`config.mk`:
```
export PLATFORM = ihp-sg13g2
export DESIGN_NAME = rf_wb_arbiter
export DESIGN_NICKNAME = d
export VERILOG_FILES = /design/src/rtl/rf_wb_arbiter_pkg.sv /design/src/rtl/rf_wb_arbiter_rr_select.sv /design/src/rtl/rf_wb_arbiter.sv
export SDC_FILE = /design/constraint.sdc
export NUM_CORES = 1
export LEC_CHECK = 0
export BUFFER_PORTS_ARGS = -buffer_cell sg13g2_buf_2
export CAP_MARGIN = 25
export CORE_UTILIZATION = 30
export CTS_BUF_LIST = sg13g2_buf_16
export DETAILED_ROUTE_END_ITERATION = 12
export PLACE_DENSITY_LB_ADDON = 0.3
export SYNTH_ARGS = -nofsm -noshare
export SYNTH_HDL_FRONTEND = slang
export SYNTH_SLANG_ARGS = --single-unit
```
`constraint.sdc`:
```
create_clock -name clk -period 3.65 [get_ports clk]
set_clock_uncertainty 0.15 [all_clocks]
set_input_delay 0 -clock clk [delete_from_list [all_inputs] [get_ports clk]]
set_output_delay 0 -clock clk [all_outputs]
set_load 0.02 [all_outputs]
```
`src/rtl/rf_wb_arbiter_pkg.sv`:
```
// -----------------------------------------------------------------------------
// rf_wb_arbiter_pkg
//   Shared constants and types for the register-file write-back arbiter.
//   Contents:
//     REG_W / DATA_W   register-number and write-data widths
//     ZERO_REG         hard-wired zero register; writes to it are discarded
//     NREQ_DEFAULT     default number of write-back requesters
//     SENT_DEFAULT     default starvation threshold (consecutive losses)
//     wb_beat_t        one registered register-file write
//     idx_width()      width of an index into n items (never zero)
// -----------------------------------------------------------------------------
package rf_wb_arbiter_pkg;

    localparam int REG_W        = 5;
    localparam int DATA_W       = 32;
    localparam int NREQ_DEFAULT = 3;
    localparam int SENT_DEFAULT = 8;

    localparam logic [REG_W-1:0] ZERO_REG = '0;

    typedef struct packed {
        logic              we;
        logic [REG_W-1:0]  addr;
        logic [DATA_W-1:0] data;
    } wb_beat_t;

    // A single requester still needs a 1-bit pointer so no vector collapses
    // to zero width.
    function automatic int idx_width(input int n);
        return (n > 1) ? $clog2(n) : 1;
    endfunction

endpackage

```
`src/rtl/rf_wb_arbiter_rr_select.sv`:
```
// -----------------------------------------------------------------------------
// rr_select
//   Combinational grant selection for the write-back arbiter.
//   A starving valid requester always wins (lowest index first); otherwise the
//   first valid requester at or after rr_ptr wins, wrapping to index 0.
//   Ports:
//     valid   in  NREQ   per-requester request
//     rr_ptr  in  PTR_W  round-robin search start index
//     starve  in  NREQ   per-requester starvation flag
//     grant   out NREQ   one-hot grant, zero when nothing is valid
// -----------------------------------------------------------------------------
module rr_select #(
    parameter int NREQ  = 3,
    parameter int PTR_W = 2
) (
    input  logic [NREQ-1:0]  valid,
    input  logic [PTR_W-1:0] rr_ptr,
    input  logic [NREQ-1:0]  starve,
    output logic [NREQ-1:0]  grant
);

    logic [NREQ-1:0] w_starving;
    logic [NREQ-1:0] w_upper;

    // Isolates the lowest set bit (v & -v).
    function automatic logic [NREQ-1:0] lowest_one(input logic [NREQ-1:0] v);
        return v & (~v + 1'b1);
    endfunction

    // NOTE: every signal driven here gets a value before any branch so the
    // block stays purely combinational and no latch is inferred.
    always_comb begin
        w_starving = valid & starve;
        w_upper    = '0;
        grant      = '0;

        // Requesters from rr_ptr upward come first in round-robin order;
        // if none of them is valid the search wraps to the bottom.
        for (int i = 0; i < NREQ; i++) begin
            w_upper[i] = valid[i] && (i >= int'(rr_ptr));
        end

        if (|w_starving) begin
            grant = lowest_one(w_starving);
        end else if (|w_upper) begin
            grant = lowest_one(w_upper);
        end else begin
            grant = lowest_one(valid);
        end
    end

endmodule

```
`src/rtl/rf_wb_arbiter.sv`:
```
// -----------------------------------------------------------------------------
// rf_wb_arbiter
//   Shares one register-file write port between NREQ write-back requesters.
//   Round-robin arbitration with a starvation override; the winning write is
//   registered for one cycle onto the register-file write port. Writes to the
//   zero register are accepted and dropped.
//   Ports:
//     clk        in   system clock, rising edge
//     reset      in   asynchronous, active-high reset
//     req_valid  in   NREQ          per-requester write request
//     req_reg    in   NREQ*REG_W    destination register, slice i = requester i
//     req_data   in   NREQ*DATA_W   write data, slice i = requester i
//     req_ready  out  NREQ          one-hot accept (combinational)
//     rf_we      out  1             register-file write enable
//     rf_waddr   out  REG_W         register-file write register
//     rf_wdata   out  DATA_W        register-file write data
//     starve     out  NREQ          requester lost SENT times in a row
// -----------------------------------------------------------------------------
module rf_wb_arbiter
    import rf_wb_arbiter_pkg::*;
#(
    parameter int NREQ = NREQ_DEFAULT,
    parameter int SENT = SENT_DEFAULT
) (
    input  logic                   clk,
    input  logic                   reset,
    input  logic [NREQ-1:0]        req_valid,
    input  logic [NREQ*REG_W-1:0]  req_reg,
    input  logic [NREQ*DATA_W-1:0] req_data,
    output logic [NREQ-1:0]        req_ready,
    output logic                   rf_we,
    output logic [REG_W-1:0]       rf_waddr,
    output logic [DATA_W-1:0]      rf_wdata,
    output logic [NREQ-1:0]        starve
);

    localparam int PTR_W = idx_width(NREQ);
    localparam int CNT_W = $clog2(SENT + 1);

    localparam logic [CNT_W-1:0] SENT_CNT = CNT_W'(SENT);
    localparam logic [PTR_W-1:0] LAST_IDX = PTR_W'(NREQ - 1);

    logic [PTR_W-1:0]  r_rr_ptr;
    logic [CNT_W-1:0]  r_loss_cnt [NREQ];
    wb_beat_t          r_beat;

    logic [NREQ-1:0]   w_starve;
    logic [NREQ-1:0]   w_grant;
    logic [PTR_W-1:0]  w_grant_idx;
    logic [REG_W-1:0]  w_sel_reg;
    logic [DATA_W-1:0] w_sel_data;
    logic              w_xfer;

    always_comb begin
        for (int i = 0; i < NREQ; i++) begin
            w_starve[i] = (r_loss_cnt[i] == SENT_CNT);
        end
    end

    rr_select #(
        .NREQ  (NREQ),
        .PTR_W (PTR_W)
    ) u_rr_select (
        .valid  (req_valid),
        .rr_ptr (r_rr_ptr),
        .starve (w_starve),
        .grant  (w_grant)
    );

    // Nothing may be accepted while reset is held, even though the pointer
    // and counters already sit at their reset values.
    assign req_ready = reset ? '0 : w_grant;
    assign w_xfer    = |req_ready;

    // The grant is one-hot, so OR-ing the selected slices forms the mux.
    always_comb begin
        w_grant_idx = '0;
        w_sel_reg   = '0;
        w_sel_data  = '0;
        for (int i = 0; i < NREQ; i++) begin
            if (w_grant[i]) begin
                w_grant_idx = w_grant_idx | PTR_W'(i);
                w_sel_reg   = w_sel_reg   | req_reg[i*REG_W +: REG_W];
                w_sel_data  = w_sel_data  | req_data[i*DATA_W +: DATA_W];
            end
        end
    end

    // NOTE: sequential state is written with non-blocking assignments so every
    // flop samples the pre-edge values, independent of block ordering.
    always_ff @(posedge clk or posedge reset) begin
        if (reset) begin
            r_rr_ptr <= '0;
        end else if (w_xfer) begin
            r_rr_ptr <= (w_grant_idx == LAST_IDX) ? '0 : w_grant_idx + 1'b1;
        end
    end

    // A counter runs only while its requester keeps asking and keeps losing;
    // dropping the request or winning starts the count over.
    always_ff @(posedge clk or posedge reset) begin
        if (reset) begin
            for (int i = 0; i < NREQ; i++) begin
                r_loss_cnt[i] <= '0;
            end
        end else begin
            for (int i = 0; i < NREQ; i++) begin
                if (!req_valid[i] || w_grant[i]) begin
                    r_loss_cnt[i] <= '0;
                end else if (r_loss_cnt[i] != SENT_CNT) begin
                    r_loss_cnt[i] <= r_loss_cnt[i] + 1'b1;
                end
            end
        end
    end

    // Output stage: the write enable is a one-cycle pulse per accepted
    // transfer; address and data keep their last value between writes.
    // Reset clears the whole beat, which cancels a write still in flight.
    always_ff @(posedge clk or posedge reset) begin
        if (reset) begin
            r_beat <= '0;
        end else if (w_xfer) begin
            r_beat.we   <= (w_sel_reg != ZERO_REG);
            r_beat.addr <= w_sel_reg;
            r_beat.data <= w_sel_data;
        end else begin
            r_beat.we   <= 1'b0;
        end
    end

    assign rf_we    = r_beat.we;
    assign rf_waddr = r_beat.addr;
    assign rf_wdata = r_beat.data;
    assign starve   = w_starve;

endmodule
```
==> results.cfg, run 1 <==
[detailed_routing]
drtAntennaViolNets = 0
wl_per_cell_microns = 25.6
drt_iter0_drc = 129
drt_wl_total_microns = 14300
vias_per_cell = 5.54
route.detailed.drc = 0
drt_first_pass_iters = 4
num_vias = 3105

[worst_setup_path]
r2r-start = r_loss_cnt[9]
critPathTopFamily = buffers and inverters
critPathCaptureType = flop
start_kind = input pin
cp_max_fo = 8
slowest_stage = o21ai_1
crit_type = in -> reg
startpoint = req_valid[0]
crit_buf_inv = 6
required_ns = 3.55
crit_top_cell = buf_1
cp_cell_sequence = dlygate4sd3_1 > buf_2 > nand4_1 > nand2_1 > a21oi_1 > o21ai_1 > buf_1 > buf_1 > buf_1 > a21oi_1 > dlygate4sd3_1 > a21o_1
cpPeakStageDelay_ns = 0.42
worstPathArrival_ns = 2.58

[final_layout]
antenna_cells = 0
drive_gt1_share_pct = 30.4
regArea_sq_um = 2550
syn2layout_area_growth_pct = 57.0
final_nets = 674
multiInputGateArea_sq_um = 2200
fill_cells = 988

[floorplanning]
coreArea_sq_um = 16800
nWellTaps = 0
start_util_pct = 30.7
ioPinCount = 160
dieArea_sq_um = 27500
die-height_microns = 166
rows = 34
die_width_microns = 166

[sta]
rsz0062_at_grt = no
relSlewSlack_pct = 82.6
final-setup-viol-count = 0
holdWs_ns = 0.00901
timing.fmax_mhz = 373
finalHoldViolations = 0
min_period_ns = 2.68
tns_ns = 0
max_slew.worst_pin.slew_ns = 0.436
finalCritPeriodShare_pct = 73.4
drv_fanout = 0
slew_viol_final = 0

[power_and_ir_drop]
vdd_ir_drop_max_mv = 3.01
power_leakage_nw = 609
p_per_area_nw_per_um2 = 310

[clocking]
clockBufferDepth = 2
cts_tree = built
cts_resized = 0
postCtsSetupRepairBufs = 0
path_clk_slew_ns = 0.02
clockRootBuffer = buf_16
cts.sinks = 52
numCtsBuffers = 9
worstSkewPairLatency_ns = 0.16
hold_buffers = 70
htreeDepth = 3

[worst_hold_path]
holdCritStartpoint = req_data[91]
hold_class = in -> reg

[grt]
grt-ovfl-total = 0
grt_max_degree = 9
grt_pass1_vias = 3306
grt_usage_pct = 7.03
antenna_found_initial = 0
grt_first_pass_wirelength_microns = 22300

[synthesis]
ys_warn_count = 1
synthMuxAreaShare_pct = 0
yosys.area_share.xor_xnor_pct = 2.54
synth_cell_type_count = 28
synth.ff_latch_count = 52
synth_comb_area_leader = compound AO/OA/AOI/OAI gates
syn_area_sq_um = 5140
syn_area_per_cell_sq_um = 17.0
synth_nets = 419
synth-simple-area-share_pct = 14.2
synth_compound_gate_area_share_pct = 25.9
synth_cells = 303
yosysSeqAreaShare_pct = 49.5

[placement]
port_buffers = 159
hpwl_microns = 11300
gp_congestion = 0.566

[run]
drv.max_cap_violation_count = 0

[status]
outcome = finished, final reports clean
sequential cells by signal (all words and copies together) (netlist names):
name / cells
r_loss_cnt: 12
r_rr_ptr: 2
rf_waddr: 5
rf_wdata: 32
rf_we: 1
synth_stat cells:
master | n | area share (%)
a21o_1 | 38 | 9.4
a21oi_1 | 41 | 7.2
a21oi_2 | 1 | 0.28
a221oi_1 | 1 | 0.28
a22oi_1 | 39 | 8.2
and2_1 | 2 | 0.35
and4_1 | 1 | 0.28
buf_1 | 9 | 1.3
buf_16 | 2 | 1.8
buf_2 | 5 | 0.88
buf_4 | 1 | 0.28
buf_8 | 6 | 2.8
dfrbpq_1 | 52 | 50
inv_1 | 8 | 0.85
nand2_1 | 42 | 5.9
nand2b_1 | 4 | 0.71
nand3_1 | 4 | 0.71
nand4_1 | 6 | 1.3
nor2_1 | 14 | 2.0
nor2_2 | 1 | 0.21
nor2b_1 | 4 | 0.71
nor3_1 | 3 | 0.53
nor4_1 | 4 | 0.85
o21ai_1 | 3 | 0.53
or2_1 | 1 | 0.18
or3_1 | 2 | 0.49
xnor2_1 | 7 | 2.0
xor2_1 | 2 | 0.56
per-stage QoR:
step                      area [sq um]  util (%)  worst slack (ns)  std cells  power, mW
after floorplan                   5140         -              2.05        303       1.62
after global placement            6500      38.8              1.47        477       1.89
after detailed placement          6500      38.8              1.33        477       1.89
after CTS                         8080      48.1             0.944        560       2.52
after global routing              8080      48.1             0.669        560       2.63
final                             8080      48.1             0.971        560       2.50
worst min-delay path, delay by kind of cell:
kind | cells | cell delay, ns
AO/OA/AOI/OAI | 3 | 0.21
buffers and inverters | 1 | 0.05
path summary, 6_finish.rpt:
check / slack, ns / cells past startpoint / end
min in group asynchronous: 0.43 / 3 / r_rr_ptr[0]
max in group asynchronous: 2.00 / 7 / rf_wdata[11]
setup / recovery: 0.97 / 12 / rf_wdata[21]
setup reg to reg: 0.99 / 11 / rf_wdata[21]
hold reg to reg: 0.16 / 1 / rf_wdata[16]
hold / removal: 0.009 / 4 / rf_wdata[27]
where the power goes:
part | switching, mW | internal, mW
Clock | 0.165 | 0.361
Sequential | 0.0838 | 1.09
Combinational | 0.408 | 0.392
final cells by class:
type	count	area share, %
clock buffers	9	5.05
clock inverters	4	0.270
inverters	8	0.539
multi-input cells	220	27.2
flip-flops and latches	52	31.5
repair buffers	267	35.4
cell families after synthesis:
| group | after synthesis |
|---|---|
| compound gates | 123 |
| simple gates | 88 |
| flops | 52 |
| buf+inv | 31 |
| xor+xnor | 9 |
placed cells by master, fill, tap and decap left out, types with 4 or more instances in the layout:
master and count:
nand4_1 6, buf_1 38, nor2b_1 4, a21o_1 38, nor2_1 14, nor4_1 4
nand2_1 42, buf_2 159, inv_1 12, nand3_1 4, dlygate4sd3_1 70, dfrbpq_1 52
nand2b_1 4, a21oi_1 41, a22oi_1 39, xnor2_1 7, buf_16 9
metal layers:
layer	vias up	part of all wire (%)	global-route usage, %	routed length (microns)
Metal5	-	0	0	0
Metal1	1644	-	-	-
Metal3	70	40	10.3	5740
Metal4	0	2.9	0.197	409
Metal2	1391	57	18.7	8180
No activity file was read; power rests on OpenSTA's default activity.
==> run 2: changes to the inputs <==
- clock period: 3.65 -> 2.3 ns (I/O delays scaled with it)
==> run 2 against run 1 <==
Net effect: clock power rose by 60%; final cell count increased by 5.0%; critical path depth grew 1; die area unchanged; first-iteration DRC count is 33% higher; critical endpoint is now rf_wdata[23].
==> results.cfg, run 2 (synthesis results as in run 1) <==
[status]
outcome = finished, final reports clean

[sta]
setup_slack_ns = 0.120
finalCritPeriodShare_pct = 94.8
drv_fanout = 0
rsz0062_at_grt = yes
final-setup-viol-count = 0
min_period_ns = 2.18
slew_viol_final = 0
max_slew.worst_pin.slew_ns = 0.258
finalHoldViolations = 0
relSlewSlack_pct = 89.7
timing.fmax_mhz = 459

[floorplanning]
coreArea_sq_um = 16800
die-height_microns = 166
die_width_microns = 166
nWellTaps = 0
rows = 34
dieArea_sq_um = 27500
ioPinCount = 160
start_util_pct = 30.7

[worst_setup_path]
required_ns = 2.19
startpoint = req_valid[1]
r2r-start = r_loss_cnt[5]
start_kind = input pin
critPathCaptureType = flop
crit_type = in -> reg
cp_cell_sequence = dlygate4sd3_1 > buf_2 > nand4_1 > buf_1 > nand2_1 > a21oi_1 > buf_1 > buf_2 > buf_1 > a22oi_1 > dlygate4sd3_1 > a21oi_1 > a21o_1
cp_max_fo = 8
crit_top_cell = buf_1
slowest_stage = dlygate4sd3_1
worstPathArrival_ns = 2.07
cpPeakStageDelay_ns = 0.39

[final_layout]
final-instance-count-excl-fill = 588
fill_cells = 934
drive_gt1_share_pct = 30.4
largest_register_ffs = 32
final_common_cell = buf_2
antenna_cells = 0
regArea_sq_um = 2550
layout_common_cells = 164 x buf_2, 88 x dlygate4sd3_1, 52 x dfrbpq_1
final_nets = 702
multiInputGateArea_sq_um = 2200
syn2layout_area_growth_pct = 65.0

[placement]
placed_cells = 483
dp_slack_ns = 0.396
port_buffers = 159
gp_congestion = 0.573
hpwl_microns = 11600

[clocking]
worstSkewPairLatency_ns = 0.16
clockBufferDepth = 2
cts_tree = built
cts.sinks = 52
path_clk_slew_ns = 0.02
numCtsBuffers = 9
htreeDepth = 3
clockRootBuffer = buf_16

[power_and_ir_drop]
power_leakage_nw = 597
vdd_ir_drop_max_mv = 5.82
p_per_area_nw_per_um2 = 476

[grt]
antenna_found_initial = 0
grt-ovfl-total = 0
grt_usage_pct = 7.60
grt_first_pass_wirelength_microns = 24000
grt_pass1_vias = 3436
grt_max_degree = 9

[detailed_routing]
drt_wl_total_microns = 15800
wl_per_cell_microns = 26.9
drtAntennaViolNets = 0
drt_iter0_drc = 172
vias_per_cell = 5.63
route.detailed.drc = 0
num_vias = 3309
drt_first_pass_iters = 4

[run]
drv.max_cap_violation_count = 0

[worst_hold_path]
hold_class = in -> reg
holdCritStartpoint = req_reg[11]
[run 2: cell count changes in the layout (fill, tap and decap cells not counted)]
cell	before	now
buf_1	38	40
dlygate4sd3_1	70	88
buf_2	159	164
buf_8	0	1
buf_4	0	2
nand2_1	42	41
nand2_2	0	1
[run 2: final timing paths]
| path | slack [ns] | end | cells past startpoint |
|---|---|---|---|
| worst max-delay path | 0.12 | rf_wdata[23] | 13 |
| worst min register to register | 0.16 | rf_wdata[7] | 1 |
| min in group asynchronous | 0.42 | r_loss_cnt[11] | 3 |
| max in group asynchronous | 0.67 | rf_wdata[19] | 7 |
| worst max register to register | 0.15 | rf_wdata[23] | 12 |
| worst min-delay path | 0.004 | rf_waddr[1] | 4 |
[run 2: per-layer routing]
metal,global-route usage (%),routed length (microns)
Metal5,0,0
Metal4,0.312,689
Metal3,10.8,6300
Metal2,20.5,8810
[run 2: repair_timing]
item | in CTS | in global routing
hold buffers | 88 | 0
endpoints found under the hold margin | 50 | 0
resized for setup | 0 | 4
setup buffers | 0 | 4
setup endpoints to repair | 0 | 21
[run 2: stage by stage]
stage / TNS (ns) / hold WS, ns / power (mW) / util (%) / area, sq um
finish: 0 / 0.00395 / 4.04 / 50.6 / 8490
global route: -0.0514 / 0.0258 / 4.23 / 50.6 / 8490
CTS: 0 / 0.00378 / 4.04 / 50.2 / 8430
detailed placement: 0 / 0.0614 / 3.02 / 39.1 / 6560
global placement: 0 / 0.0598 / 3.01 / 39.1 / 6560
floorplan: 0 / -0.0882 / 2.58 / - / 5140
[run 2: area by class of cell]
class | instances | area share (%)
multi-input cells | 220 | 25.9
clock buffers | 9 | 4.81
repair buffers | 295 | 38.5
inverters | 8 | 0.513
flip-flops and latches | 52 | 30.0
clock inverters | 4 | 0.257
[run 2: critical path, delay by kind of cell]
kind	cells	cell delay, ns
simple gates	2	0.16
buf+inv	7	1.53
compound gates	4	0.37
[run 2: report_power, final]
group          internal [mW]  switching (mW)
Clock                  0.574           0.268
Combinational          0.661           0.665
Sequential              1.73           0.136
==> run 3: changes to the inputs <==
- ABC_AREA: unset -> 1
==> run 3 against run 2 <==
Net effect: clock-buffer cell count did not move; final cell count rose by 12%; maximum frequency rose by 4.7%; global-route usage fell by 0.39 points; non-clock buffer count fell by 22; synthesized area rose by 3.2%; critical path depth did not move; die area rose by 2.5%; flip-flop and latch count did not move; sequential share of layout area rose by 0.058 points; setup slack improved by 0.097 ns; highest routed layer unchanged.
==> results.cfg, run 3 <==
[status]
outcome = finished, final reports clean

[sta]
max_slew.worst_pin.slew_ns = 0.232
tns_ns = 0
timing.fmax_mhz = 480
rsz0062_at_grt = no
finalHoldViolations = 0
holdWs_ns = 0.0112
min_period_ns = 2.08
relSlewSlack_pct = 90.7
drv_fanout = 0
slew_viol_final = 0
final-setup-viol-count = 0
finalCritPeriodShare_pct = 90.5

[placement]
placed_area_sq_um = 6820
port_buffers = 159
gp_congestion = 0.589
hpwl_microns = 11500

[grt]
metal2_usage_pct = 18.5
metal3_usage_pct = 11.2
grt_max_degree = 9
grt_pass1_vias = 3551
grt-ovfl-total = 0
grt_first_pass_wirelength_microns = 23000
antenna_found_initial = 0
grt_usage_pct = 7.20
grt_busiest_layer = Metal2
use_metal4_pct = 0

[final_layout]
final_common_cell = buf_2
final_nets = 770
largest_register_ffs = 32
drive_gt1_share_pct = 27.9
stdcell_area_sq_um = 8470
layout_common_cells = 165 x buf_2, 88 x inv_1, 73 x dlygate4sd3_1
antenna_cells = 0
syn2layout_area_growth_pct = 59.6

[floorplanning]
coreArea_sq_um = 17000
die-height_microns = 168
start_util_pct = 31.2
dieArea_sq_um = 28200
nWellTaps = 0
die_width_microns = 168
ioPinCount = 160
rows = 34

[worst_setup_path]
r2r-start = r_loss_cnt[4]
reg2reg_to = rf_wdata[10]
cpPeakStageDelay_ns = 0.39
rrSetupSlack_ns = 0.22
slowest_stage = dlygate4sd3_1
crit_buf_inv = 4
cp_max_fo = 8
cp_cell_sequence = nor2_1 > nand4_1 > nor2b_1 > nand2_1 > nand2_2 > buf_2 > buf_1 > buf_2 > a22oi_1 > o21ai_1 > dlygate4sd3_1 > nand2_1 > o21ai_1
worstPathArrival_ns = 1.97
critPathTopFamily = buffers and inverters
critPathCaptureType = flop
ff2ff_path_depth = 13
required_ns = 2.19
start_kind = flop
crit_type = reg -> reg

[synthesis]
synth_compound_gate_area_share_pct = 19.5
syn_area_sq_um = 5310
yosysTopAreaCellShare_pct = 48.0
synthMuxAreaShare_pct = 0
synth_comb_area_leader = compound AO/OA/AOI/OAI gates
yosysSeqAreaShare_pct = 48.0
synth.ff_latch_count = 52
synth_area_leaders = dfrbpq_1 48%, o21ai_1 12%, inv_1 8.7%, nand2_1 8.5%, a22oi_1 6.5%
synth-simple-area-share_pct = 18.8
synth_cell_type_count = 24
yosys.area.top_type = dfrbpq_1
ys_warn_count = 1
synth_common_cells = 85 x inv_1, 70 x o21ai_1, 62 x nand2_1
syn_area_per_cell_sq_um = 13.6
yosys_most_used_dff = dfrbpq_1
yosys.area_share.xor_xnor_pct = 0.820
synth_nets = 505
synthMostInstantiatedCell = inv_1
synth_cells = 389

[clocking]
clockRootBuffer = buf_16
path_clk_slew_ns = 0.02
cts.sinks = 52
clockBufferDepth = 2
numCtsBuffers = 9
cts_tree = built
htreeDepth = 3
worstSkewPairLatency_ns = 0.16

[detailed_routing]
vias_per_cell = 5.14
drt_iter0_drc = 172
drt_first_pass_iters = 4
route.detailed.drc = 0
drtAntennaViolNets = 0
num_vias = 3370
drt_wl_total_microns = 14900
wl_per_cell_microns = 22.7

[worst_hold_path]
min_to = rf_waddr[1]
hold_class = in -> reg
whs_path_depth = 5
holdCritStartpoint = req_reg[6]

[run]
drv.max_cap_violation_count = 0

[power_and_ir_drop]
vdd_ir_drop_max_mv = 7.59
p_per_area_nw_per_um2 = 508
power_leakage_nw = 602
total_power_mw = 4.30
==> run 3: timing repair <==
action | CTS | global route
setup endpoints to repair | 0 | 22
hold buffers | 73 | 0
setup buffers | 0 | 2
endpoints found under the hold margin | 48 | 0
gates resized for setup | 0 | 6
==> run 3: final cells by class <==
type	count	area [sq um]
fillers	1006	8550
repair buffers	273	2940
flip-flops and latches	52	2550
multi-input cells	233	2090
inverters	85	464
clock buffers	9	408
clock inverters	4	21.8
==> run 3: kinds of logic after synthesis <==
logic type      after synthesis
simple gates                122
flops                        52
buf+inv                     104
xor+xnor                      3
compound gates              108
==> run 3: worst register-to-register path, delay by kind of cell (launching register included) <==
kind | cells | stage delay, ns
compound gates | 3 | 0.19
flops | 1 | 0.19
simple gates | 6 | 0.62
buf+inv | 4 | 0.81
==> run 3: power by group <==
group          internal, mW  total [mW]  switching, mW
combinational         0.794        1.65          0.858
sequential             1.70        1.81          0.109
clock                 0.574       0.838          0.264
total                  3.07        4.30           1.23
==> run 3: per-layer routing <==
layer,routed length [microns],vias up
Metal5,0,-
Metal4,376,0
Metal3,6610,85
Metal2,7920,1462
Metal1,-,1823
==> run 3: worst max-delay path by stage <==
stage	start	endpoint	cells after the start
after global placement	r_loss_cnt[4]	rf_wdata[9]	11
after detailed placement	r_loss_cnt[4]	rf_wdata[12]	11
final	r_loss_cnt[4]	rf_wdata[10]	13
after floorplan	reset	rf_we	6
after global routing	r_loss_cnt[4]	rf_wdata[12]	13
after CTS	req_valid[1]	rf_wdata[5]	14
==> run 3: metrics by stage <==
stage	cells	util (%)	setup slack, ns
after floorplan	389	-	0.560
after global placement	568	40.1	0.478
after detailed placement	568	40.1	0.418
after CTS	654	49.6	0.0462
after global routing	656	49.8	0.0313
final	656	49.8	0.218
